The PDK used here is ASAP7 with modified .lib files: the timing, capacitance and power values were changed, while the .lef, .gds and wire RC files are unchanged. All results below are for the modified .lib, and differ from what the original PDK gives.

--- src/rtl/sum_multiciclo_param.sv ---
// Multi-cycle adder/subtractor: adds CHUNK bits per clock with the carry kept in a register.
// Latency: WIDTH/CHUNK cycles from the accepted start edge to the o_done pulse.
// Backpressure: none; i_start is ignored while o_busy is high (no queueing).
// Optional: define SUM_MULTICICLO_ACCUM_EN to add i_acc (reuse o_suma as operand A).
module sum_multiciclo_param #(
    parameter int WIDTH = 32,
    parameter int CHUNK = 8
) (
    input  logic             i_clk,
    input  logic             i_rst,
    input  logic             i_start,
    input  logic             i_sub,
`ifdef SUM_MULTICICLO_ACCUM_EN
    input  logic             i_acc,
`endif
    input  logic [WIDTH-1:0] i_a,
    input  logic [WIDTH-1:0] i_b,
    input  logic             i_carry,
    output logic             o_busy,
    output logic             o_done,
    output logic [WIDTH-1:0] o_suma,
    output logic             o_carry,
    output logic             o_overflow
);

    localparam int N  = WIDTH / CHUNK;
    localparam int KW = (N > 1) ? $clog2(N) : 1;
    localparam logic [KW-1:0] K_LAST = KW'(N - 1);

    typedef enum logic {
        S_IDLE,
        S_RUN
    } state_t;

    state_t           state_q, state_d;
    logic             capture, last;
    logic [WIDTH-1:0] a_q, b_q, part_q, part_next, a_src;
    logic             carry_q;
    logic [KW-1:0]    k_q;
    logic [CHUNK-1:0] a_chunk, b_chunk;
    logic [CHUNK:0]   chunk_sum;

`ifdef SUM_MULTICICLO_ACCUM_EN
    // Accumulate mode feeds the previous result back as operand A.
    assign a_src = i_acc ? o_suma : i_a;
`else
    assign a_src = i_a;
`endif

    assign o_busy = (state_q == S_RUN);

    // State register.
    always_ff @(posedge i_clk) begin
        if (i_rst) begin
            state_q <= S_IDLE;
        end else begin
            state_q <= state_d;
        end
    end

    // Next-state logic: capture on start in IDLE, leave RUN after the last chunk.
    always_comb begin
        state_d = state_q;
        capture = 1'b0;
        last    = 1'b0;
        case (state_q)
            S_IDLE: begin
                if (i_start) begin
                    capture = 1'b1;
                    state_d = S_RUN;
                end
            end
            S_RUN: begin
                if (k_q == K_LAST) begin
                    last    = 1'b1;
                    state_d = S_IDLE;
                end
            end
            default: state_d = S_IDLE;
        endcase
    end

    // Chunk adder: select slice k of both operands and merge the sum into the partial result.
    always_comb begin
        a_chunk   = '0;
        b_chunk   = '0;
        part_next = part_q;
        for (int j = 0; j < N; j++) begin
            if (k_q == KW'(j)) begin
                a_chunk = a_q[j*CHUNK +: CHUNK];
                b_chunk = b_q[j*CHUNK +: CHUNK];
            end
        end
        chunk_sum = {1'b0, a_chunk} + {1'b0, b_chunk} + {{CHUNK{1'b0}}, carry_q};
        for (int j = 0; j < N; j++) begin
            if (k_q == KW'(j)) begin
                part_next[j*CHUNK +: CHUNK] = chunk_sum[CHUNK-1:0];
            end
        end
    end

    // Datapath: operand capture, per-chunk accumulation and result update on completion.
    always_ff @(posedge i_clk) begin
        if (i_rst) begin
            a_q        <= '0;
            b_q        <= '0;
            part_q     <= '0;
            carry_q    <= 1'b0;
            k_q        <= '0;
            o_done     <= 1'b0;
            o_suma     <= '0;
            o_carry    <= 1'b0;
            o_overflow <= 1'b0;
        end else begin
            o_done <= 1'b0;
            if (capture) begin
                // Subtraction is a + ~b + ~borrow, so invert B and the borrow up front.
                a_q     <= a_src;
                b_q     <= i_sub ? ~i_b : i_b;
                carry_q <= i_sub ^ i_carry;
                part_q  <= '0;
                k_q     <= '0;
            end else if (state_q == S_RUN) begin
                part_q  <= part_next;
                carry_q <= chunk_sum[CHUNK];
                k_q     <= k_q + 1'b1;
                if (last) begin
                    o_suma     <= part_next;
                    o_carry    <= chunk_sum[CHUNK];
                    o_overflow <= (a_q[WIDTH-1] == b_q[WIDTH-1]) &&
                                  (part_next[WIDTH-1] != a_q[WIDTH-1]);
                    o_done     <= 1'b1;
                end
            end
        end
    end

endmodule

--- config.mk ---
export PLATFORM = asap7
export DESIGN_NAME = sum_multiciclo_param
export DESIGN_NICKNAME = d
export VERILOG_FILES = /design/src/rtl/sum_multiciclo_param.sv
export SDC_FILE = /design/constraint.sdc
export NUM_CORES = 1
export LEC_CHECK = 0
export BC_NLDM_LIB_FILES = /design/modified/asap7sc7p5t_AO_RVT_FF_nldm_211120.lib /design/modified/asap7sc7p5t_INVBUF_RVT_FF_nldm_220122.lib /design/modified/asap7sc7p5t_OA_RVT_FF_nldm_211120.lib /design/modified/asap7sc7p5t_SIMPLE_RVT_FF_nldm_211120.lib /design/modified/asap7sc7p5t_SEQ_RVT_FF_nldm_220123.lib
export BUFFER_PORTS_ARGS = -buffer_cell BUFx2_ASAP7_75t_R
export CAP_MARGIN = 20
export CORE_MARGIN = 1
export CORE_UTILIZATION = 45
export CORNER = BC
export DETAILED_ROUTE_END_ITERATION = 16
export PLACE_DENSITY = 0.68
export SYNTH_ARGS = -nofsm -noshare
export SYNTH_HDL_FRONTEND = slang
export SYNTH_SLANG_ARGS = --single-unit
export TNS_END_PERCENT = 5
--- constraint.sdc ---
# times in ps, capacitances in fF
create_clock -name i_clk -period 770 [get_ports i_clk]
set_input_delay 38.5 -clock i_clk [delete_from_list [all_inputs] [get_ports i_clk]]
set_output_delay 38.5 -clock i_clk [all_outputs]
set_load 5 [all_outputs]
--- asap7_excerpts/config.mk ---
# From asap7/config.mk (excerpt)
# The design's config.mk overrides what is set with ?=.
export DONT_USE_CELLS          = *x1p*_ASAP7* *xp*_ASAP7*
export DONT_USE_CELLS          += SDF* ICG*
export PLACE_DENSITY ?= 0.60
export MIN_ROUTING_LAYER       ?= M2
export MIN_CLK_ROUTING_LAYER   ?= M4
export MAX_ROUTING_LAYER       ?= M7
--- asap7_excerpts/tech.lef ---
# From asap7/lef/asap7_tech_1x_201209.lef (excerpt)
LAYER M2
  TYPE ROUTING ;
  DIRECTION HORIZONTAL ;
  WIDTH 0.018 ;
  PITCH 0.045 0.036 ;
END M2
LAYER M3
  TYPE ROUTING ;
  DIRECTION VERTICAL ;
  PITCH 0.036 ;
  WIDTH 0.018 ;
END M3
LAYER M4
  TYPE ROUTING ;
  DIRECTION HORIZONTAL ;
  PITCH 0.048 ;
  WIDTH 0.024 ;
END M4
LAYER M5
  TYPE ROUTING ;
  DIRECTION VERTICAL ;
  PITCH 0.048 ;
  WIDTH 0.024 ;
END M5
LAYER M6
  TYPE ROUTING ;
  DIRECTION HORIZONTAL ;
  PITCH 0.064 ;
  WIDTH 0.032 ;
END M6
LAYER M7
  TYPE ROUTING ;
  DIRECTION VERTICAL ;
  PITCH 0.064 ;
  WIDTH 0.032 ;
  TYPE ROUTING ;
  DIRECTION VERTICAL ;
END M7
# From asap7/lef/asap7sc7p5t_28_R_1x_220121a.lef (excerpt)
SITE asap7sc7p5t
  CLASS CORE ;
  SIZE 0.054 BY 0.270 ;
END asap7sc7p5t
--- asap7_excerpts/setRC.tcl ---
# From asap7/setRC.tcl (excerpt)
# kohm/um and fF/um, for estimates until the routed wires are extracted.
set_layer_rc -layer M2 -resistance 4.62311E-02 -capacitance 1.84542E-01
set_layer_rc -layer M3 -resistance 3.63251E-02 -capacitance 1.53955E-01
set_layer_rc -layer M4 -resistance 2.03083E-02 -capacitance 1.89434E-01
set_layer_rc -layer M5 -resistance 1.93005E-02 -capacitance 1.71593E-01
set_layer_rc -layer M6 -resistance 1.18619E-02 -capacitance 1.76146E-01
set_layer_rc -layer M7 -resistance 1.25311E-02 -capacitance 1.47030E-01
set_wire_rc -signal -resistance 3.23151E-02 -capacitance 1.73323E-01
set_wire_rc -clock -resistance 5.13971E-02 -capacitance 1.44549E-01
--- asap7_excerpts/modified/cells.lib ---
/* modified .lib: these are not the original PDK's values */
/* Excerpt of the modified library that the flow read. It holds, for a selection of cell families,
   the type with the most instances after synthesis of the first run. Some cells of the worst setup
   path after synthesis of the first run are included. Delay tables are given for some arcs of that
   path, cut to the rows and columns near its slews and loads. Where several tables fit an arc's
   edges, the slowest sets its delay; tables that set no delay on this path are left out. Further
   tables are examples, with their first few index points only. Units and nominal conditions, the
   same in each file, are given once. Other cells, attributes and tables are omitted. */
/* /design/modified/asap7sc7p5t_AO_RVT_FF_nldm_211120.lib (modified) */
library (asap7sc7p5t_AO_RVT_FF_nldm_211120) {
  delay_model : table_lookup;
  capacitive_load_unit (1,ff);
  leakage_power_unit : "1pW";
  time_unit : "1ps";
  voltage_unit : "1V";
  input_threshold_pct_fall : 50;
  input_threshold_pct_rise : 50;
  nom_voltage : 0.77;
  output_threshold_pct_fall : 50;
  output_threshold_pct_rise : 50;
  slew_lower_threshold_pct_fall : 10;
  slew_lower_threshold_pct_rise : 10;
  slew_upper_threshold_pct_fall : 90;
  slew_upper_threshold_pct_rise : 90;
  lu_table_template (delay_template_7x7_x1) {
    variable_1 : input_net_transition;
    variable_2 : total_output_net_capacitance;
  }
  cell (AO21x1_ASAP7_75t_R) {
    area : 0.08748;
    leakage_power () {
      value : 96.7778;
    }
    pin (Y) {
      direction : output;
      function : "(A1 * A2) + (B)";
      timing () {
        related_pin : "B";
        timing_sense : positive_unate;
        timing_type : combinational;
        when : "(!A1 * A2)";
        cell_fall (delay_template_7x7_x1) {
          index_1 ("5, 10");
          index_2 ("1.44, 2.88, 5.76");
          values ( \
            "10.473, 12.7864, 17.0064", \
            "11.1541, 13.4606, 17.6871" \
          );
        }
      }
    }
    pin (A1) {
      direction : input;
      capacitance : 0.74401;
      rise_capacitance : 0.74401;
      fall_capacitance : 0.733916;
    }
    pin (A2) {
      direction : input;
      capacitance : 0.761008;
      rise_capacitance : 0.761008;
      fall_capacitance : 0.760801;
    }
    pin (B) {
      direction : input;
      capacitance : 0.761356;
      rise_capacitance : 0.752182;
      fall_capacitance : 0.761356;
    }
  }
}
/* /design/modified/asap7sc7p5t_INVBUF_RVT_FF_nldm_220122.lib (modified) */
library (asap7sc7p5t_INVBUF_RVT_FF_nldm_211120) {
  lu_table_template (delay_template_7x7_x1) {
    variable_1 : input_net_transition;
    variable_2 : total_output_net_capacitance;
  }
  cell (BUFx2_ASAP7_75t_R) {
    area : 0.0729;
    leakage_power () {
      value : 95.6765;
    }
    pin (Y) {
      direction : output;
      function : "A";
      timing () {
        related_pin : "A";
        timing_sense : positive_unate;
        timing_type : combinational;
        cell_rise (delay_template_7x7_x1) {
          index_1 ("5, 10, 20");
          index_2 ("5.76, 11.52, 23.04");
          values ( \
            "15.7825, 22.1457, 34.6547", \
            "17.0441, 23.4062, 35.9117", \
            "19.2646, 25.6257, 38.1402" \
          );
        }
      }
    }
    pin (A) {
      direction : input;
      capacitance : 0.646287;
      rise_capacitance : 0.646287;
      fall_capacitance : 0.645911;
    }
  }
  cell (INVx1_ASAP7_75t_R) {
    area : 0.04374;
    leakage_power () {
      value : 42.7272;
    }
    pin (Y) {
      direction : output;
      function : "!A";
      timing () {
        related_pin : "A";
        timing_sense : negative_unate;
        timing_type : combinational;
        cell_fall (delay_template_7x7_x1) {
          index_1 ("20, 40");
          index_2 ("2.88, 5.76");
          values ( \
            "12.2051, 18.0618", \
            "15.8902, 23.1624" \
          );
        }
      }
    }
    pin (A) {
      direction : input;
      capacitance : 0.840971;
      rise_capacitance : 0.840924;
      fall_capacitance : 0.840971;
    }
  }
}
/* /design/modified/asap7sc7p5t_OA_RVT_FF_nldm_211120.lib (modified) */
library (asap7sc7p5t_OA_RVT_FF_nldm_211120) {
  lu_table_template (delay_template_7x7_x1) {
    variable_1 : input_net_transition;
    variable_2 : total_output_net_capacitance;
  }
  power_lut_template (power_template_7x7_x1) {
    variable_1 : input_transition_time;
    variable_2 : total_output_net_capacitance;
  }
  cell (OA211x2_ASAP7_75t_R) {
    area : 0.11664;
    leakage_power () {
      value : 190.075;
    }
    pin (Y) {
      direction : output;
      function : "(A1 * B * C) + (A2 * B * C)";
      internal_power () {
        related_pin : "C";
        when : "(!A1 * A2 * B)";
        rise_power (power_template_7x7_x1) {
          index_1 ("5, 10");
          index_2 ("1.44, 2.88");
          values ( \
            "0.210428, 0.215929", \
            "0.208476, 0.213791" \
          );
        }
      }
    }
    pin (A1) {
      direction : input;
      capacitance : 0.476226;
      rise_capacitance : 0.472242;
      fall_capacitance : 0.476226;
    }
    pin (A2) {
      direction : input;
      capacitance : 0.501969;
      rise_capacitance : 0.501659;
      fall_capacitance : 0.501969;
    }
    pin (B) {
      direction : input;
      capacitance : 0.384575;
      rise_capacitance : 0.384575;
      fall_capacitance : 0.378656;
    }
    pin (C) {
      direction : input;
      capacitance : 0.39359;
      rise_capacitance : 0.39359;
      fall_capacitance : 0.386445;
    }
  }
  cell (OA21x2_ASAP7_75t_R) {
    area : 0.10206;
    pin (Y) {
      direction : output;
      function : "(A1 * B) + (A2 * B)";
      timing () {
        related_pin : "B";
        timing_sense : positive_unate;
        timing_type : combinational;
        when : "(A1 * !A2)";
        cell_rise (delay_template_7x7_x1) {
          index_1 ("10, 20");
          index_2 ("1.44, 2.88, 5.76");
          values ( \
            "14.5679, 16.7348, 20.4569", \
            "16.0919, 18.2557, 21.9808" \
          );
        }
      }
    }
    pin (A1) {
      direction : input;
      capacitance : 0.544154;
      rise_capacitance : 0.536906;
      fall_capacitance : 0.544154;
    }
    pin (A2) {
      direction : input;
      capacitance : 0.570671;
      rise_capacitance : 0.570671;
      fall_capacitance : 0.57061;
    }
    pin (B) {
      direction : input;
      capacitance : 0.559962;
      rise_capacitance : 0.559962;
      fall_capacitance : 0.553742;
    }
  }
}
/* /design/modified/asap7sc7p5t_SIMPLE_RVT_FF_nldm_211120.lib (modified) */
library (asap7sc7p5t_SIMPLE_RVT_FF_nldm_250407) {
  lu_table_template (delay_template_7x7) {
    variable_1 : input_net_transition;
    variable_2 : total_output_net_capacitance;
  }
  power_lut_template (power_template_7x7) {
    variable_1 : input_transition_time;
    variable_2 : total_output_net_capacitance;
  }
  cell (AND2x2_ASAP7_75t_R) {
    area : 0.08748;
    cell_leakage_power : 153.534;
    leakage_power () {
      value : 153.534;
    }
    pin (Y) {
      direction : output;
      function : "(A * B)";
    }
    pin (A) {
      direction : input;
      capacitance : 0.672977;
      rise_capacitance : 0.672977;
      fall_capacitance : 0.659541;
    }
    pin (B) {
      direction : input;
      capacitance : 0.686643;
      rise_capacitance : 0.685605;
      fall_capacitance : 0.686643;
    }
  }
  cell (AND4x1_ASAP7_75t_R) {
    area : 0.10206;
    pin (Y) {
      direction : output;
      function : "(A * B * C * D)";
      timing () {
        related_pin : "D";
        timing_sense : positive_unate;
        timing_type : combinational;
        cell_fall (delay_template_7x7) {
          index_1 ("5, 10, 20");
          index_2 ("1.44, 2.88, 5.76");
          values ( \
            "12.6859, 15.9468, 22.1377", \
            "14.2331, 17.5029, 23.6971", \
            "17.0259, 20.2891, 26.5016" \
          );
        }
      }
    }
    pin (A) {
      direction : input;
      capacitance : 0.782532;
      rise_capacitance : 0.781102;
      fall_capacitance : 0.782532;
    }
    pin (B) {
      direction : input;
      capacitance : 0.730492;
      rise_capacitance : 0.730492;
      fall_capacitance : 0.717946;
    }
    pin (C) {
      direction : input;
      capacitance : 0.728412;
      rise_capacitance : 0.728412;
      fall_capacitance : 0.714752;
    }
    pin (D) {
      direction : input;
      capacitance : 0.749767;
      rise_capacitance : 0.749767;
      fall_capacitance : 0.735239;
    }
  }
  cell (FAx1_ASAP7_75t_R) {
    area : 0.20412;
    pin (CON) {
      direction : output;
      function : "(!A * !B) + (!A * !CI) + (!B * !CI)";
      timing () {
        related_pin : "B";
        timing_sense : negative_unate;
        timing_type : combinational;
        when : "(!A * CI)";
        cell_rise (delay_template_7x7) {
          index_1 ("5, 10, 20");
          index_2 ("0.72, 1.44");
          values ( \
            "14.6764, 18.4418", \
            "15.9885, 19.8032", \
            "18.8796, 22.6936" \
          );
        }
      }
    }
    pin (SN) {
      direction : output;
      function : "(A * B * !CI) + (A * !B * CI) + (!A * B * CI) + (!A * !B * !CI)";
    }
    pin (A) {
      direction : input;
      capacitance : 2.32934;
      rise_capacitance : 2.32934;
      fall_capacitance : 2.3272;
    }
    pin (B) {
      direction : input;
      capacitance : 2.55586;
      rise_capacitance : 2.55213;
      fall_capacitance : 2.55586;
    }
    pin (CI) {
      direction : input;
      capacitance : 1.88247;
      rise_capacitance : 1.87991;
      fall_capacitance : 1.88247;
    }
  }
  cell (MAJx2_ASAP7_75t_R) {
    area : 0.13122;
    cell_leakage_power : 158.86;
    leakage_power () {
      value : 158.86;
    }
    pin (Y) {
      direction : output;
      function : "(A * B) + (A * C) + (B * C)";
    }
    pin (A) {
      direction : input;
      capacitance : 0.752501;
      rise_capacitance : 0.752501;
      fall_capacitance : 0.752153;
    }
    pin (B) {
      direction : input;
      capacitance : 1.4258;
      rise_capacitance : 1.4132;
      fall_capacitance : 1.4258;
    }
    pin (C) {
      direction : input;
      capacitance : 1.22785;
      rise_capacitance : 1.22494;
      fall_capacitance : 1.22785;
    }
  }
  cell (NAND2x1_ASAP7_75t_R) {
    area : 0.08748;
    cell_leakage_power : 128.52;
    leakage_power () {
      value : 128.52;
    }
    pin (Y) {
      direction : output;
      function : "(!A) + (!B)";
      timing () {
        related_pin : "B";
        timing_sense : negative_unate;
        timing_type : combinational;
        cell_fall (delay_template_7x7) {
          index_1 ("20, 40");
          index_2 ("0.72, 1.44");
          values ( \
            "6.17171, 8.16611", \
            "7.39136, 10.0679" \
          );
        }
      }
      internal_power () {
        related_pin : "B";
        rise_power (power_template_7x7) {
          index_1 ("5, 10");
          index_2 ("0.72, 1.44, 2.88");
          values ( \
            "0.238273, 0.260509, 0.280855", \
            "0.217319, 0.236611, 0.259051" \
          );
        }
      }
    }
    pin (A) {
      direction : input;
      capacitance : 0.884764;
      rise_capacitance : 0.884764;
      fall_capacitance : 0.857154;
    }
    pin (B) {
      direction : input;
      capacitance : 0.886051;
      rise_capacitance : 0.884731;
      fall_capacitance : 0.886051;
    }
  }
  cell (NOR2x1_ASAP7_75t_R) {
    area : 0.08748;
    cell_leakage_power : 76.149;
    leakage_power () {
      value : 76.149;
    }
    pin (Y) {
      direction : output;
      function : "(!A * !B)";
      timing () {
        related_pin : "B";
        timing_sense : negative_unate;
        timing_type : combinational;
        cell_fall (delay_template_7x7) {
          index_1 ("5, 10");
          index_2 ("0.72, 1.44");
          values ( \
            "4.38109, 5.76686", \
            "5.39124, 6.89496" \
          );
        }
      }
    }
    pin (A) {
      direction : input;
      capacitance : 1.34001;
      rise_capacitance : 1.29488;
      fall_capacitance : 1.34001;
    }
    pin (B) {
      direction : input;
      capacitance : 1.35815;
      rise_capacitance : 1.35815;
      fall_capacitance : 1.35574;
    }
  }
  cell (OR2x2_ASAP7_75t_R) {
    area : 0.08748;
    cell_leakage_power : 194.374;
    leakage_power () {
      value : 194.374;
    }
    pin (Y) {
      direction : output;
      function : "(A) + (B)";
    }
    pin (A) {
      direction : input;
      capacitance : 0.660237;
      rise_capacitance : 0.645738;
      fall_capacitance : 0.660237;
    }
    pin (B) {
      direction : input;
      capacitance : 0.657848;
      rise_capacitance : 0.657848;
      fall_capacitance : 0.657192;
    }
  }
  cell (OR3x1_ASAP7_75t_R) {
    area : 0.08748;
    pin (Y) {
      direction : output;
      function : "(A) + (B) + (C)";
      timing () {
        related_pin : "A";
        timing_sense : positive_unate;
        timing_type : combinational;
        cell_fall (delay_template_7x7) {
          index_1 ("10, 20, 40");
          index_2 ("0.72, 1.44, 2.88");
          values ( \
            "9.99991, 11.3284, 13.5434", \
            "11.4811, 12.8085, 15.0236", \
            "13.7973, 15.1697, 17.4418" \
          );
        }
      }
    }
    pin (A) {
      direction : input;
      capacitance : 0.751749;
      rise_capacitance : 0.751749;
      fall_capacitance : 0.750337;
    }
    pin (B) {
      direction : input;
      capacitance : 0.705165;
      rise_capacitance : 0.691679;
      fall_capacitance : 0.705165;
    }
    pin (C) {
      direction : input;
      capacitance : 0.743208;
      rise_capacitance : 0.728137;
      fall_capacitance : 0.743208;
    }
  }
  cell (XOR2x2_ASAP7_75t_R) {
    area : 0.16038;
    cell_leakage_power : 192.418;
    leakage_power () {
      value : 192.418;
    }
    pin (Y) {
      direction : output;
      function : "(A * !B) + (!A * B)";
      timing () {
        related_pin : "A";
        timing_sense : non_unate;
        timing_type : combinational;
        cell_rise (delay_template_7x7) {
          index_1 ("5, 10, 20");
          index_2 ("1.44, 2.88");
          values ( \
            "16.899, 18.7903", \
            "17.9725, 19.8668", \
            "19.8394, 21.7353" \
          );
        }
      }
    }
    pin (A) {
      direction : input;
      capacitance : 1.0257;
      rise_capacitance : 0.946281;
      fall_capacitance : 1.0257;
    }
    pin (B) {
      direction : input;
      capacitance : 1.11419;
      rise_capacitance : 1.11419;
      fall_capacitance : 1.10746;
    }
  }
}
/* /design/modified/asap7sc7p5t_SEQ_RVT_FF_nldm_220123.lib (modified) */
library (asap7sc7p5t_SEQ_RVT_FF_nldm_220123) {
  lu_table_template (delay_template_7x7) {
    variable_1 : input_net_transition;
    variable_2 : total_output_net_capacitance;
  }
  power_lut_template (passive_power_template_7x1) {
    variable_1 : input_transition_time;
  }
  cell (DFFHQNx1_ASAP7_75t_R) {
    area : 0.2916;
    leakage_power () {
      value : 141.656;
    }
    pin (QN) {
      direction : output;
      function : "IQN";
      timing () {
        related_pin : "CLK";
        timing_sense : non_unate;
        timing_type : rising_edge;
        cell_rise (delay_template_7x7) {
          index_1 ("5, 10");
          index_2 ("1.44, 2.88");
          values ( \
            "27.8147, 31.8997", \
            "28.9645, 33.0541" \
          );
        }
      }
    }
    pin (CLK) {
      direction : input;
      capacitance : 0.579431;
      rise_capacitance : 0.574368;
      fall_capacitance : 0.579431;
      internal_power () {
        when : "(!D * !QN)";
        fall_power (passive_power_template_7x1) {
          index_1 ("5, 10");
          values ( \
            "0.642345, 0.63716" \
          );
        }
      }
    }
    pin (D) {
      direction : input;
      capacitance : 0.689698;
      rise_capacitance : 0.689698;
      fall_capacitance : 0.687374;
    }
    ff (IQN,IQNN) {
      clocked_on : "CLK";
      next_state : "!D";
    }
  }
}
# results with the modified .lib
======== Cells and area after synthesis of the first run, for the excerpt's cell types ========
instances and area
  cell type         number  area of all instances (µm²)
  OA211x2           140     16.330
  NAND2x1           130     11.372
  DFFHQNx1          127     37.033
  INVx1             68      2.974
  BUFx2             51      3.718
  XOR2x2            27      4.330
  OR2x2             20      1.750
  AO21x1            15      1.312
  NOR2x1            14      1.225
  OR3x1             9       0.787
  AND2x2            7       0.612
  MAJx2             4       0.525
  OA21x2            4       0.408
  FAx1              3       0.612
  AND4x1            1       0.102
  other types (14)  51      6.853
  all cells         671     89.944

======== Worst setup path after synthesis of the first run, arc by arc ========
Ideal clock, no wire load.
launch
  path type ............................... reg2reg
  clock arrival at the launching flip-flop .. 0.0 ps
arc by arc
  cell type  pins     edges       slew at the input (ps)  fanout  load capacitance (fF)  arc delay (ps)
  DFFHQNx1   CLK->QN  rise->rise  0.0                     1       1.49                   26.8
  BUFx6f     A->Y     rise->rise  13.3                    7       8.31                   13.6
  BUFx6f     A->Y     rise->rise  9.7                     10      6.93                   12.2
  BUFx2      A->Y     rise->rise  8.5                     10      6.83                   17.8
  BUFx2      A->Y     rise->rise  18.9                    10      8.38                   21.9
  NAND2x1    B->Y     rise->fall  22.8                    1       0.38                   5.4
  OA211x2    B->Y     fall->fall  6.8                     1       0.76                   21.1
  AO21x1     B->Y     fall->fall  8.1                     1       2.56                   12.7
  FAx1       B->CON   fall->rise  9.7                     1       0.84                   16.5
  INVx1      A->Y     rise->fall  25.7                    3       3.38                   14.4
  OR3x1      A->Y     fall->fall  18.5                    1       0.74                   11.3
  AND4x1     D->Y     fall->fall  4.5                     2       2.22                   14.3
  NOR2x1     B->Y     fall->rise  12.2                    1       1.88                   8.5
  FAx1       CI->SN   rise->fall  11.8                    4       2.29                   47.0
  NAND2x1    A->Y     fall->rise  38.5                    1       0.56                   12.7
  OA21x2     B->Y     rise->rise  13.0                    1       1.36                   14.9
  NOR2x1     B->Y     rise->fall  7.3                     1       0.69                   4.8
end of the path
  arrival ................................. 275.9 ps
  data required time ...................... 765.5 ps
  path slack .............................. 489.5 ps

# results with the modified .lib
==> qor.csv, run 1 <==
stage,metric,value,unit
placement,Post-DP HPWL,1.213,mm
worst_setup_path,worst path arrival time,393,ps
timing,worst clock skew,6.570,ps
drt,DRT antenna net count,0,
yosys,"Cell Area, Synth",89.94,sq um
finish,Area Overhead vs Synth,14.14,%
worst_setup_path,crit-path max FO,61,
worst_setup_path,Setup crit start,k_q[0],
cts,Clock transition at path regs,10,ps
finish,layout cell share with drive strength beyond 1,0.4822,
timing,final hold vios,0,
timing,setup TNS,0,ps
cts,CTS tree,built,
drt,Avg WL per Cell,1.943,microns
timing,Final setup viols,0,
yosys,syn_nets,743,
finish,nets,816,
worst_setup_path,Worst EP required,818,ps
die,Die H,16.14,microns
timing,Slew HR,0.5477,
worst_hold_path,Hold WC Path Type,in2reg,
yosys,ys flop type,DFFHQNx1,
pwr,Max IR drop VDD,1.825,mV
drt,total wire length,1.673,mm
cts,worst skew pair latency,55,ps
die,core area,197.9,sq um
global_routing,global router's overall resource usage,0.07871,
pwr,Power Density,6124,nW/um^2
placement,RePlAce Congestion,0.5703,
worst_setup_path,Setup Crit Path Kind,reg2reg,
yosys,Mapped Avg Cell Area,0.1340,sq um
placement,IO Port Bufs,104,
timing,Final min period,345.2,ps
timing,period utilization,0.4483,
drt,First-pass DRT Iterations,4,
die,die area,260.4,sq um
global_routing,vias in the first global route,5606,
drt,initial DRC count,193,
global_routing,gr busiest metal,M2,
global_routing,Congestion Overflow GR,0,
timing,Slew @ Worst Pin,144.7,ps
drt,detail-routed via count per cell,6.841,
global_routing,largest net degree at the start of global routing,98,
pwr,Pleak,94.12,nW
timing,"Slew Viols, Final",0,
global_routing,M2 Use GR,0.1710,
job,Max-cap violations,0,
cts,TritonCTS Buffers,17,
die,Initial Util,0.4545,
cts,htree depth,4,
worst_setup_path,r2r startpoint,k_q[0],
cts,CTS sink count,127,
yosys,YS warnings,1,
yosys,#FFs+latches synth,127,
timing,WHS,2.208,ps
worst_hold_path,min-delay src,i_a[13],
global_routing,global-route wire length before repair,2.657,mm
global_routing,grt M3 use,0.1568,
die,Die X,16.14,microns
yosys,Post-synth ARST share,0,
worst_setup_path,CP Capture Type,flip-flop,
finish,antenna fix cells,0,
die,Ports,105,
cts,post_cts resized,0,
drt,# DRC,0,
cts,root buffer cell,BUFx4,
run_status,status,finished clean,
timing,RSZ-0062 raised after global routing,no,
cts,Bufs on Longest Clock Path,2,
worst_setup_path,Setup crit start kind,flip-flop,
yosys,part of the Yosys area used for sequential elements,0.4117,
global_routing,grt M4 use,0.03165,
yosys,cells after synthesis,671,
die,Core Rows,52,
yosys,synth unique cells,29,
drt,Via Count,5890,
timing,Peak Freq,2897,MHz
==> synthesized netlist by cell type, drive strengths merged (2+ instances only) <==
| cell type | count | area share |
|---|---|---|
| OR3 | 10 | 0.0099 |
| DFFHQN | 127 | 0.41 |
| OAI21 | 7 | 0.0091 |
| OR4 | 4 | 0.0045 |
| OR2 | 20 | 0.019 |
| FA | 3 | 0.0068 |
| AND2 | 7 | 0.0068 |
| INV | 68 | 0.033 |
| AND3 | 5 | 0.0049 |
| OA211 | 140 | 0.18 |
| BUF | 55 | 0.048 |
| MAJ | 4 | 0.0058 |
| NAND2 | 130 | 0.13 |
| OA21 | 4 | 0.0045 |
| XNOR2 | 18 | 0.032 |
| AO32 | 6 | 0.0078 |
| NOR2 | 14 | 0.014 |
| XOR2 | 27 | 0.048 |
| AO21 | 15 | 0.015 |
| AOI21 | 2 | 0.0026 |
==> worst paths after layout <==
| check | depth (start not counted) | endpoint | slack, ps |
|---|---|---|---|
| max | 13 | o_suma[27] | 425 |
| min | 2 | a_q[13] | 2 |
| max reg2reg | 13 | o_suma[27] | 425 |
| min reg2reg | 2 | o_suma[24] | 32 |
==> cell usage in the layout (no fill, tap or decap), drive strengths merged <==
| master | netlist | routed |
|---|---|---|
| OA211 | 140 | 140 |
| BUF | 55 | 133 |
| NAND2 | 130 | 130 |
| DFFHQN | 127 | 127 |
| INV | 68 | 76 |
| XOR2 | 27 | 27 |
| OR2 | 20 | 20 |
| XNOR2 | 18 | 18 |
| AO21 | 15 | 15 |
| NOR2 | 14 | 14 |
| OR3 | 10 | 10 |
| OAI21 | 7 | 7 |
| AND2 | 7 | 7 |
| AO32 | 6 | 6 |
| AND3 | 5 | 5 |
| OR4 | 4 | 4 |
| MAJ | 4 | 4 |
| OA21 | 4 | 4 |
| FA | 3 | 3 |
| AOI21 | 2 | 2 |
| AND4 | 1 | 1 |
| OA22 | 1 | 1 |
| OA31 | 1 | 1 |
| OR5 | 1 | 1 |
| AO221 | 1 | 1 |
==> final cells by class <==
cell class                 instances  area [sq um]
sequential                       127         37.03
clock inverter                     8        0.6561
multi-input combinational        421         45.64
tap                              104         3.033
timing repair buffer             109         8.413
clock buffer                      24         4.913
fill                            1007         95.22
inverter                          68         2.974
==> timing repair <==
item / CTS / global route
endpoints found under the hold margin: 2 / 0
hold buffers: 1 / 0
setup buffers: 0 / 0
==> metrics by stage <==
stage          cell area (sq um)  setup slack [ps]  cells  power [W]    util
3_3_place_gp               96.43             448.0    826  0.0003713  0.4873
2_1_floorplan              89.94             489.5    671  0.0003536       -
4_1_cts                    102.3             440.2    860  0.0006317  0.5172
5_1_grt                    102.7             415.0    861  0.0006446  0.5188
6_report                   102.7             424.8    861  0.0006287  0.5188
3_5_place_dp               96.69             438.9    827  0.0003725  0.4887
==> kinds of logic after synthesis <==
group / count (synthesis) / synth area share
compound gates: 177 / 0.2258
xor+xnor: 45 / 0.08024
fa+ha+maj: 7 / 0.01264
buf+inv: 123 / 0.08154
flops: 127 / 0.4117
simple gates: 192 / 0.1880
==> power breakdown <==
part	switching (W)	internal (W)	total, W
Sequential	0.0000100	0.000235	0.000245
Combinational	0.0000631	0.0000581	0.000121
Clock	0.000122	0.000140	0.000262
==> metal layers <==
metal  vias up  part of all wire  wire length [microns]
M7           -                 0                      0
M6           0                 0                      0
M2        3156              0.40                    665
M5           0             0.033                     56
M3         263              0.49                    820
M1        2406                 -                      -
M4          65             0.078                    131
==> critical path: stages (launching register included) <==
cell and delay (ps):
DFFHQNx1 27, BUFx3 36, INVx1 52, OAI21x1 17, AO21x1 13, FAx1 15, INVx1 16, OR3x1 8
AND4x1 25, NOR2x1 10, FAx1 60, NAND2x1 17, OA21x2 16, NOR2x1 6
==> sequential cells by signal, indices dropped and copies added (netlist names) <==
name,count
o_overflow,1
o_busy,1
a_q,32
b_q,32
carry_q,1
o_suma,32
o_done,1
o_carry,1
part_q,24
k_q,2
No activity file was read; power rests on OpenSTA's default activity.
==> inputs of run 2 (changes only) <==
ABC_AREA = 1   (was not set)
PLACE_DENSITY = 0.7   (was 0.68)
clock period = 289 ps   (was 770 ps; I/O delays follow)
# results with the modified .lib
==> run 2 against run 1 <==
- clock power grew 150%
- maximum frequency rose by 28%
- first-iteration DRC count increased by 9.8%
- clock skew decreased by 2.6 ps
- register-to-register slack worse by 410 ps
- via count rose by 23%
- critical endpoint unchanged
==> qor.csv, run 2 <==
stage,metric,value,unit,change
run_status,status,finished clean,,
pwr,Switch Pwr,0.0005499,W,+180%
cts,CTS sink count,128,,+0.79%
placement,IO Port Bufs,104,,unchanged
global_routing,vias in the first global route,7264,,+30%
pwr,sequential power share,0.392,,+0.002
yosys,most common cell in the netlist,DFFHQNx1,,
yosys,"Cell Area, Synth",94.70,sq um,+5.3%
finish,area of the multi-input gates,49.73,sq um,+9.0%
yosys,syn_nets,788,,+6.1%
job,Max-cap violations,0,,unchanged
pwr,Pleak,95.63,nW,+1.6%
die,Initial Util,0.4573,,+0.002728
drt,Avg WL per Cell,1.931,microns,-0.63%
timing,worst clock skew,3.964,ps,-2.606 ps
finish,nets,1053,,+29%
yosys,"top cells by area, synth","DFFHQNx1 (39%), NAND2x1 (6.7%), AOI21x1 (6.5%), OA211x2 (6.0%), AO21x1 (5.1%)",,
timing,setup ws final,19.34,ps,-405.5 ps
global_routing,global-route wire length before repair,3.442,mm,+30%
finish,Finished Cell Area,120.9,sq um,+18%
finish,layout cell share with drive strength beyond 1,0.5045,,+0.02237
worst_setup_path,CP Capture Type,flip-flop,,
drt,DRT antenna net count,0,,unchanged
yosys,Post-synth ARST share,0,,unchanged
worst_setup_path,Setup Crit Path Kind,reg2reg,,
pwr,Power Density,14030,nW/um^2,+130%
pwr,power share of the clock group,0.384,,-0.033
worst_setup_path,Setup crit start kind,flip-flop,,
drt,# DRC,0,,unchanged
yosys,synth unique cells,35,,+21%
finish,area occupied by registers,37.32,sq um,+0.79%
die,die area,272.4,sq um,+4.6%
pwr,Sw Share,0.3243,,+0.01347
placement,Post-DP HPWL,1.456,mm,+20%
worst_setup_path,Worst EP required,337,ps,-481 ps
global_routing,largest net degree at the start of global routing,94,,-4.1%
cts,htree depth,4,,unchanged
timing,Slew @ Worst Pin,198.7,ps,+54.02 ps
yosys,post-synth top area cell,DFFHQNx1,,
timing,period utilization,0.9331,,+0.4848
die,Ports,105,,unchanged
yosys,ys flop type,DFFHQNx1,,
global_routing,global router's overall resource usage,0.09934,,+0.02063
finish,fill cell count,989,,-1.8%
yosys,Synth top area share,0.3941,,-0.01759
die,core area,207.1,sq um,+4.7%
cts,worst skew pair latency,53,ps,-2 ps
timing,Final min period,269.7,ps,-75.50 ps
yosys,part of the Yosys area used for sequential elements,0.3941,,-0.01759
timing,Peak Freq,3708,MHz,+28%
finish,largest registers,"a_q x32, b_q x32, o_suma x32",,
timing,Final setup viols,0,,unchanged
timing,RSZ-0062 raised after global routing,no,,
cts,CTS tree,built,,
global_routing,Congestion Overflow GR,0,,unchanged
pwr,Logic pwr share,0.225,,+0.032
yosys,#FFs+latches synth,128,,+0.79%
timing,final hold vios,0,,unchanged
yosys,Commonest cells post-synth,"DFFHQNx1 (128), INVx1 (75), NAND2x1 (72), AO21x1 (55), AOI21x1 (53)",,
placement,area post-placement,102.7,sq um,+6.2%
finish,most frequent cells in the layout,"BUFx2 (284), DFFHQNx1 (128), INVx1 (75), NAND2x1 (70), AO21x1 (55)",,
timing,Slew HR,0.3789,,-0.1688
pwr,Max IR drop VDD,4.965,mV,+170%
cts,Clock transition at path regs,10,ps,about the same
timing,"Slew Viols, Final",0,,unchanged
pwr,Internal Dissipation,0.001146,W,+160%
cts,Bufs on Longest Clock Path,2,,unchanged
cts,root buffer cell,BUFx4,,
yosys,Mapped Avg Cell Area,0.1323,sq um,-1.3%
yosys,YS warnings,1,,unchanged
die,Die H,16.51,microns,+2.3%
drt,detail-routed via count per cell,6.593,,-3.6%
placement,pre-CTS setup slack,18.80,ps,-420.1 ps
finish,Post-Layout Cell Count,1099,,+28%
die,Core Rows,53,,+1.9%
pwr,"Power, Total",0.001696,W,+170%
finish,antenna fix cells,0,,unchanged
yosys,cells after synthesis,716,,+6.7%
worst_setup_path,worst path arrival time,317,ps,-76 ps
cts,TritonCTS Buffers,17,,unchanged
drt,First-pass DRT Iterations,4,,unchanged
timing,setup TNS,0,ps,unchanged
placement,RePlAce Congestion,0.5570,,-2.3%
finish,Area Overhead vs Synth,27.64,%,
die,Die X,16.51,microns,+2.3%
drt,initial DRC count,212,,+9.8%
drt,total wire length,2.122,mm,+27%
worst_hold_path,Hold WC Path Type,in2reg,,
drt,Via Count,7246,,+23%
worst_setup_path,crit-path max FO,10,,-84%
placement,placed insts,888,,+7.4%
finish,"commonest non-fill, non-tap cell in the layout",BUFx2,,
## run 2: cell types whose count changed in the layout (fill, tap and decap cells not counted), moves of 8 or more
cell	change
AO21x1	+40
AO32x1	+16
AOI21x1	+51
BUFx2	+177
BUFx3	+12
NAND2x1	-59
NOR2x1	+34
OA211x2	-91
OA21x2	+34
XOR2x2	-8
## run 2: worst paths after layout
kind | depth (start not counted) | slack (ps) | end | startpoint
min | 5 | 5 | a_q[2] | i_a[2]
min reg2reg | 2 | 31 | b_q[14] | b_q[14]
max | 14 | 19 | o_suma[27] | k_q[1]
max reg2reg | 14 | 19 | o_suma[27] | k_q[1]
## run 2: worst max-delay path, cell delays in order, from the launching register on
cell and delay (ps):
DFFHQNx1 44, INVx5 17, NOR2x2 9, INVx1 14, NOR2x1 7, OR4x1 15, FAx1 18, INVx1 17
OAI21x1 13, AOI21x1 11, INVx1 12, FAx1 32, BUFx3 17, OR4x1 13, OA211x2 21
## run 2: through the flow
stage,util,hold slack (ps)
after CTS,0.5833,0.07584
after floorplan,-,21.93
after global routing,0.5836,3.408
after global placement,0.4957,30.72
after detailed placement,0.4957,30.62
final,0.5836,4.539
## run 2: layout make-up
cell class | count | area share
multi-input cells | 456 | 0.4115
flip-flops and latches | 128 | 0.3088
repair buffers | 299 | 0.1826
clock buffers | 24 | 0.03800
inverters | 79 | 0.02943
well taps | 106 | 0.02557
clock inverters | 7 | 0.004101
## run 2: cell families after synthesis
| family | after synthesis | synth area share |
|---|---|---|
| compound gates | 246 | 0.2834 |
| simple gates | 163 | 0.1590 |
| buf+inv | 132 | 0.08253 |
| flops | 128 | 0.3941 |
| xor+xnor | 43 | 0.07298 |
| fa+ha+maj | 4 | 0.007852 |
## run 2: metal layers
metal / vias up / track usage / wire length (microns)
M7: - / 0 / 0
M6: 0 / 0 / 0
M5: 0 / 0.02340 / 62
M4: 66 / 0.02843 / 161
M3: 355 / 0.2129 / 1107
M2: 3907 / 0.2159 / 791
M1: 2918 / - / -
## run 2: repair_timing
action                    in CTS  in global routing
setup buffers                  0                  0
resized for setup              0                  0
hold buffers                 179                  1
hold endpoints to repair      70                  1
## run 2: power groups by stage
stage                     logic [W]  registers [W]  clock network [W]
after floorplan            0.000284       0.000670                  0
after global placement     0.000320       0.000679                  0
after detailed placement   0.000324       0.000679                  0
after CTS                  0.000376       0.000664           0.000655
after global routing       0.000396       0.000665           0.000674
final                      0.000381       0.000664           0.000651
==> inputs of run 3 (changes only) <==
BUFFER_PORTS_ARGS = -buffer_cell BUFx4_ASAP7_75t_R   (was -buffer_cell BUFx2_ASAP7_75t_R)
CORE_UTILIZATION = 52   (was 45)
PLACE_DENSITY = 0.79   (was 0.7)
RECOVER_POWER = 50   (was not set)
# results with the modified .lib
==> run 3 against run 2 <==
- first-iteration DRC count decreased by 23%
- flip-flop and latch count unchanged
- count of clock-buffer cells in the layout increased by 4
- critical endpoint unchanged
==> qor.csv, run 3 (synthesis results as in run 2) <==
stage,metric,value,unit,change
run_status,status,finished clean,,
pwr,"Power, Total",0.001825,W,+7.6%
global_routing,vias in the first global route,7056,,-2.9%
worst_setup_path,Setup crit start kind,flip-flop,,
cts,Clock transition at path regs,9,ps,about the same
timing,Slew HR,0.01032,,-0.3686
timing,final hold vios,0,,unchanged
die,Die H,15.49,microns,-6.1%
finish,most frequent cells in the layout,"BUFx2 (168), DFFHQNx1 (128), BUFx4 (105), INVx1 (76), NAND2x1 (70)",,
global_routing,Congestion Overflow GR,0,,unchanged
cts,postcts setup bufs,0,,unchanged
worst_setup_path,worst path arrival time,323,ps,+6 ps
cts,CTS sink count,128,,unchanged
pwr,Sw Share,0.3083,,-0.01597
finish,fill cell count,776,,-22%
global_routing,global router's overall resource usage,0.1121,,+0.01274
die,die area,240.1,sq um,-12%
timing,Slew @ Worst Pin,316.7,ps,+118.0 ps
finish,nets,1041,,-1.1%
pwr,power share of the clock group,0.423,,+0.039
worst_setup_path,crit-path max FO,9,,-1
die,Ports,105,,unchanged
worst_setup_path,r2r startpoint,k_q[0],,
die,core area,177.9,sq um,-14%
finish,Area Overhead vs Synth,30.98,%,
global_routing,global-route wire length before repair,3.465,mm,+0.67%
worst_hold_path,min-delay src,i_b[8],,
cts,worst skew pair latency,53,ps,about the same
drt,initial DRC count,163,,-23%
drt,Via Count,7213,,-0.46%
worst_setup_path,Setup Crit Path Kind,reg2reg,,
pwr,Pleak,100.4,nW,+5.0%
pwr,Power Density,14710,nW/um^2,+4.9%
timing,"Slew Viols, Final",0,,unchanged
finish,layout cell share with drive strength beyond 1,0.4980,,-0.006568
job,Max-cap violations,0,,unchanged
pwr,sequential power share,0.364,,-0.028
timing,Peak Freq,3647,MHz,-1.7%
timing,RSZ-0062 raised after global routing,no,,
cts,root buffer cell,BUFx4,,
placement,IO Port Bufs,104,,unchanged
cts,TritonCTS Buffers,17,,unchanged
timing,setup ws final,14.77,ps,-4.578 ps
placement,pre-CTS setup slack,18.31,ps,-0.4903 ps
placement,Post-DP HPWL,1.449,mm,-0.42%
finish,antenna fix cells,0,,unchanged
worst_setup_path,Setup crit start,k_q[0],,
timing,setup TNS,0,ps,unchanged
worst_setup_path,CP Capture Type,flip-flop,,
placement,RePlAce Congestion,0.6077,,+9.1%
timing,period utilization,0.9489,,+0.01584
cts,htree depth,4,,unchanged
pwr,Internal Dissipation,0.001262,W,+10%
timing,Final setup viols,0,,unchanged
drt,detail-routed via count per cell,6.679,,+1.3%
die,Initial Util,0.5323,,+0.07507
drt,First-pass DRT Iterations,4,,unchanged
finish,"commonest non-fill, non-tap cell in the layout",BUFx2,,
cts,Bufs on Longest Clock Path,2,,unchanged
worst_hold_path,Hold WC Path Type,in2reg,,
pwr,Max IR drop VDD,6.455,mV,+30%
worst_setup_path,Worst EP required,338,ps,+2 ps
drt,total wire length,2.148,mm,+1.2%
die,Die X,15.49,microns,-6.1%
global_routing,largest net degree at the start of global routing,94,,unchanged
pwr,Logic pwr share,0.213,,-0.012
drt,Avg WL per Cell,1.989,microns,+3.0%
timing,worst clock skew,4.410,ps,+0.4459 ps
drt,DRT antenna net count,0,,unchanged
die,Core Rows,49,,-7.5%
timing,Final min period,274.2,ps,+4.578 ps
drt,# DRC,0,,unchanged
pwr,Switch Pwr,0.0005626,W,+2.3%
cts,CTS tree,built,,
finish,largest registers,"a_q x32, b_q x32, o_suma x32",,
run 3: cell types whose count changed in the layout (fill, tap and decap cells not counted), moves of 2 or more:
cell / before / now
BUFx2: 284 / 168
INVx4: 1 / 3
BUFx4: 1 / 105
INVx2: 5 / 3
BUFx16f: 2 / 7
INVx3: 4 / 0
run 3: worst max-delay path: stages (launching register included):
cell	delay, ps
DFFHQNx1	54
INVx1	27
NAND2x2	12
NOR2x1	6
OR4x1	17
FAx1	18
INVx1	17
OAI21x1	13
AOI21x1	11
INVx1	12
FAx1	30
BUFx3	16
OR4x1	13
OA211x2	21
run 3: final cells by class:
| type | instances | area, sq um | share of cell area |
|---|---|---|---|
| repair buffers | 287 | 24.17 | 0.1949 |
| inverters | 79 | 3.543 | 0.02856 |
| multi-input cells | 456 | 49.73 | 0.4010 |
| clock buffers | 28 | 6.080 | 0.04902 |
| clock inverters | 4 | 0.3208 | 0.002586 |
| well taps | 98 | 2.858 | 0.02304 |
| flip-flops and latches | 128 | 37.32 | 0.3009 |
run 3: worst paths after layout:
path,endpoint,slack [ps],cells after the start
worst min register to register,o_suma[17],31,2
worst min-delay path,b_q[8],1,4
worst max register to register,o_suma[27],15,13
worst max-delay path,o_suma[27],15,13
run 3: power by group through the flow:
stage | logic [W] | registers [W] | clock network [W]
floorplan | 0.000284 | 0.000670 | 0
global placement | 0.000328 | 0.000678 | 0
detailed placement | 0.000332 | 0.000679 | 0
CTS | 0.000380 | 0.000664 | 0.000773
global route | 0.000403 | 0.000665 | 0.000797
finish | 0.000389 | 0.000664 | 0.000771
run 3: per-layer routing:
metal  routed length, microns  vias up  global-route usage
M5                         78        0             0.03627
M7                          0        -                   0
M3                       1144      447              0.2421
M2                        730     3804              0.2314
M1                          -     2894                   -
M4                        195       68             0.03295
M6                          0        0                   0
run 3: metrics by stage:
stage	utilization	hold WS [ps]	instance area (sq um)	cells
2_1_floorplan	-	21.93	94.83	716
3_3_place_gp	0.5933	30.48	105.5	881
3_5_place_dp	0.5933	30.85	105.5	881
4_1_cts	0.6969	0.06293	124.0	1078
5_1_grt	0.6972	0.08317	124.0	1080
6_report	0.6972	1.299	124.0	1080
run 3: what timing repair did:
item                      4_1_cts  5_1_grt
hold endpoints to repair       71        2
hold buffers                  165        2
resized for setup               0        0
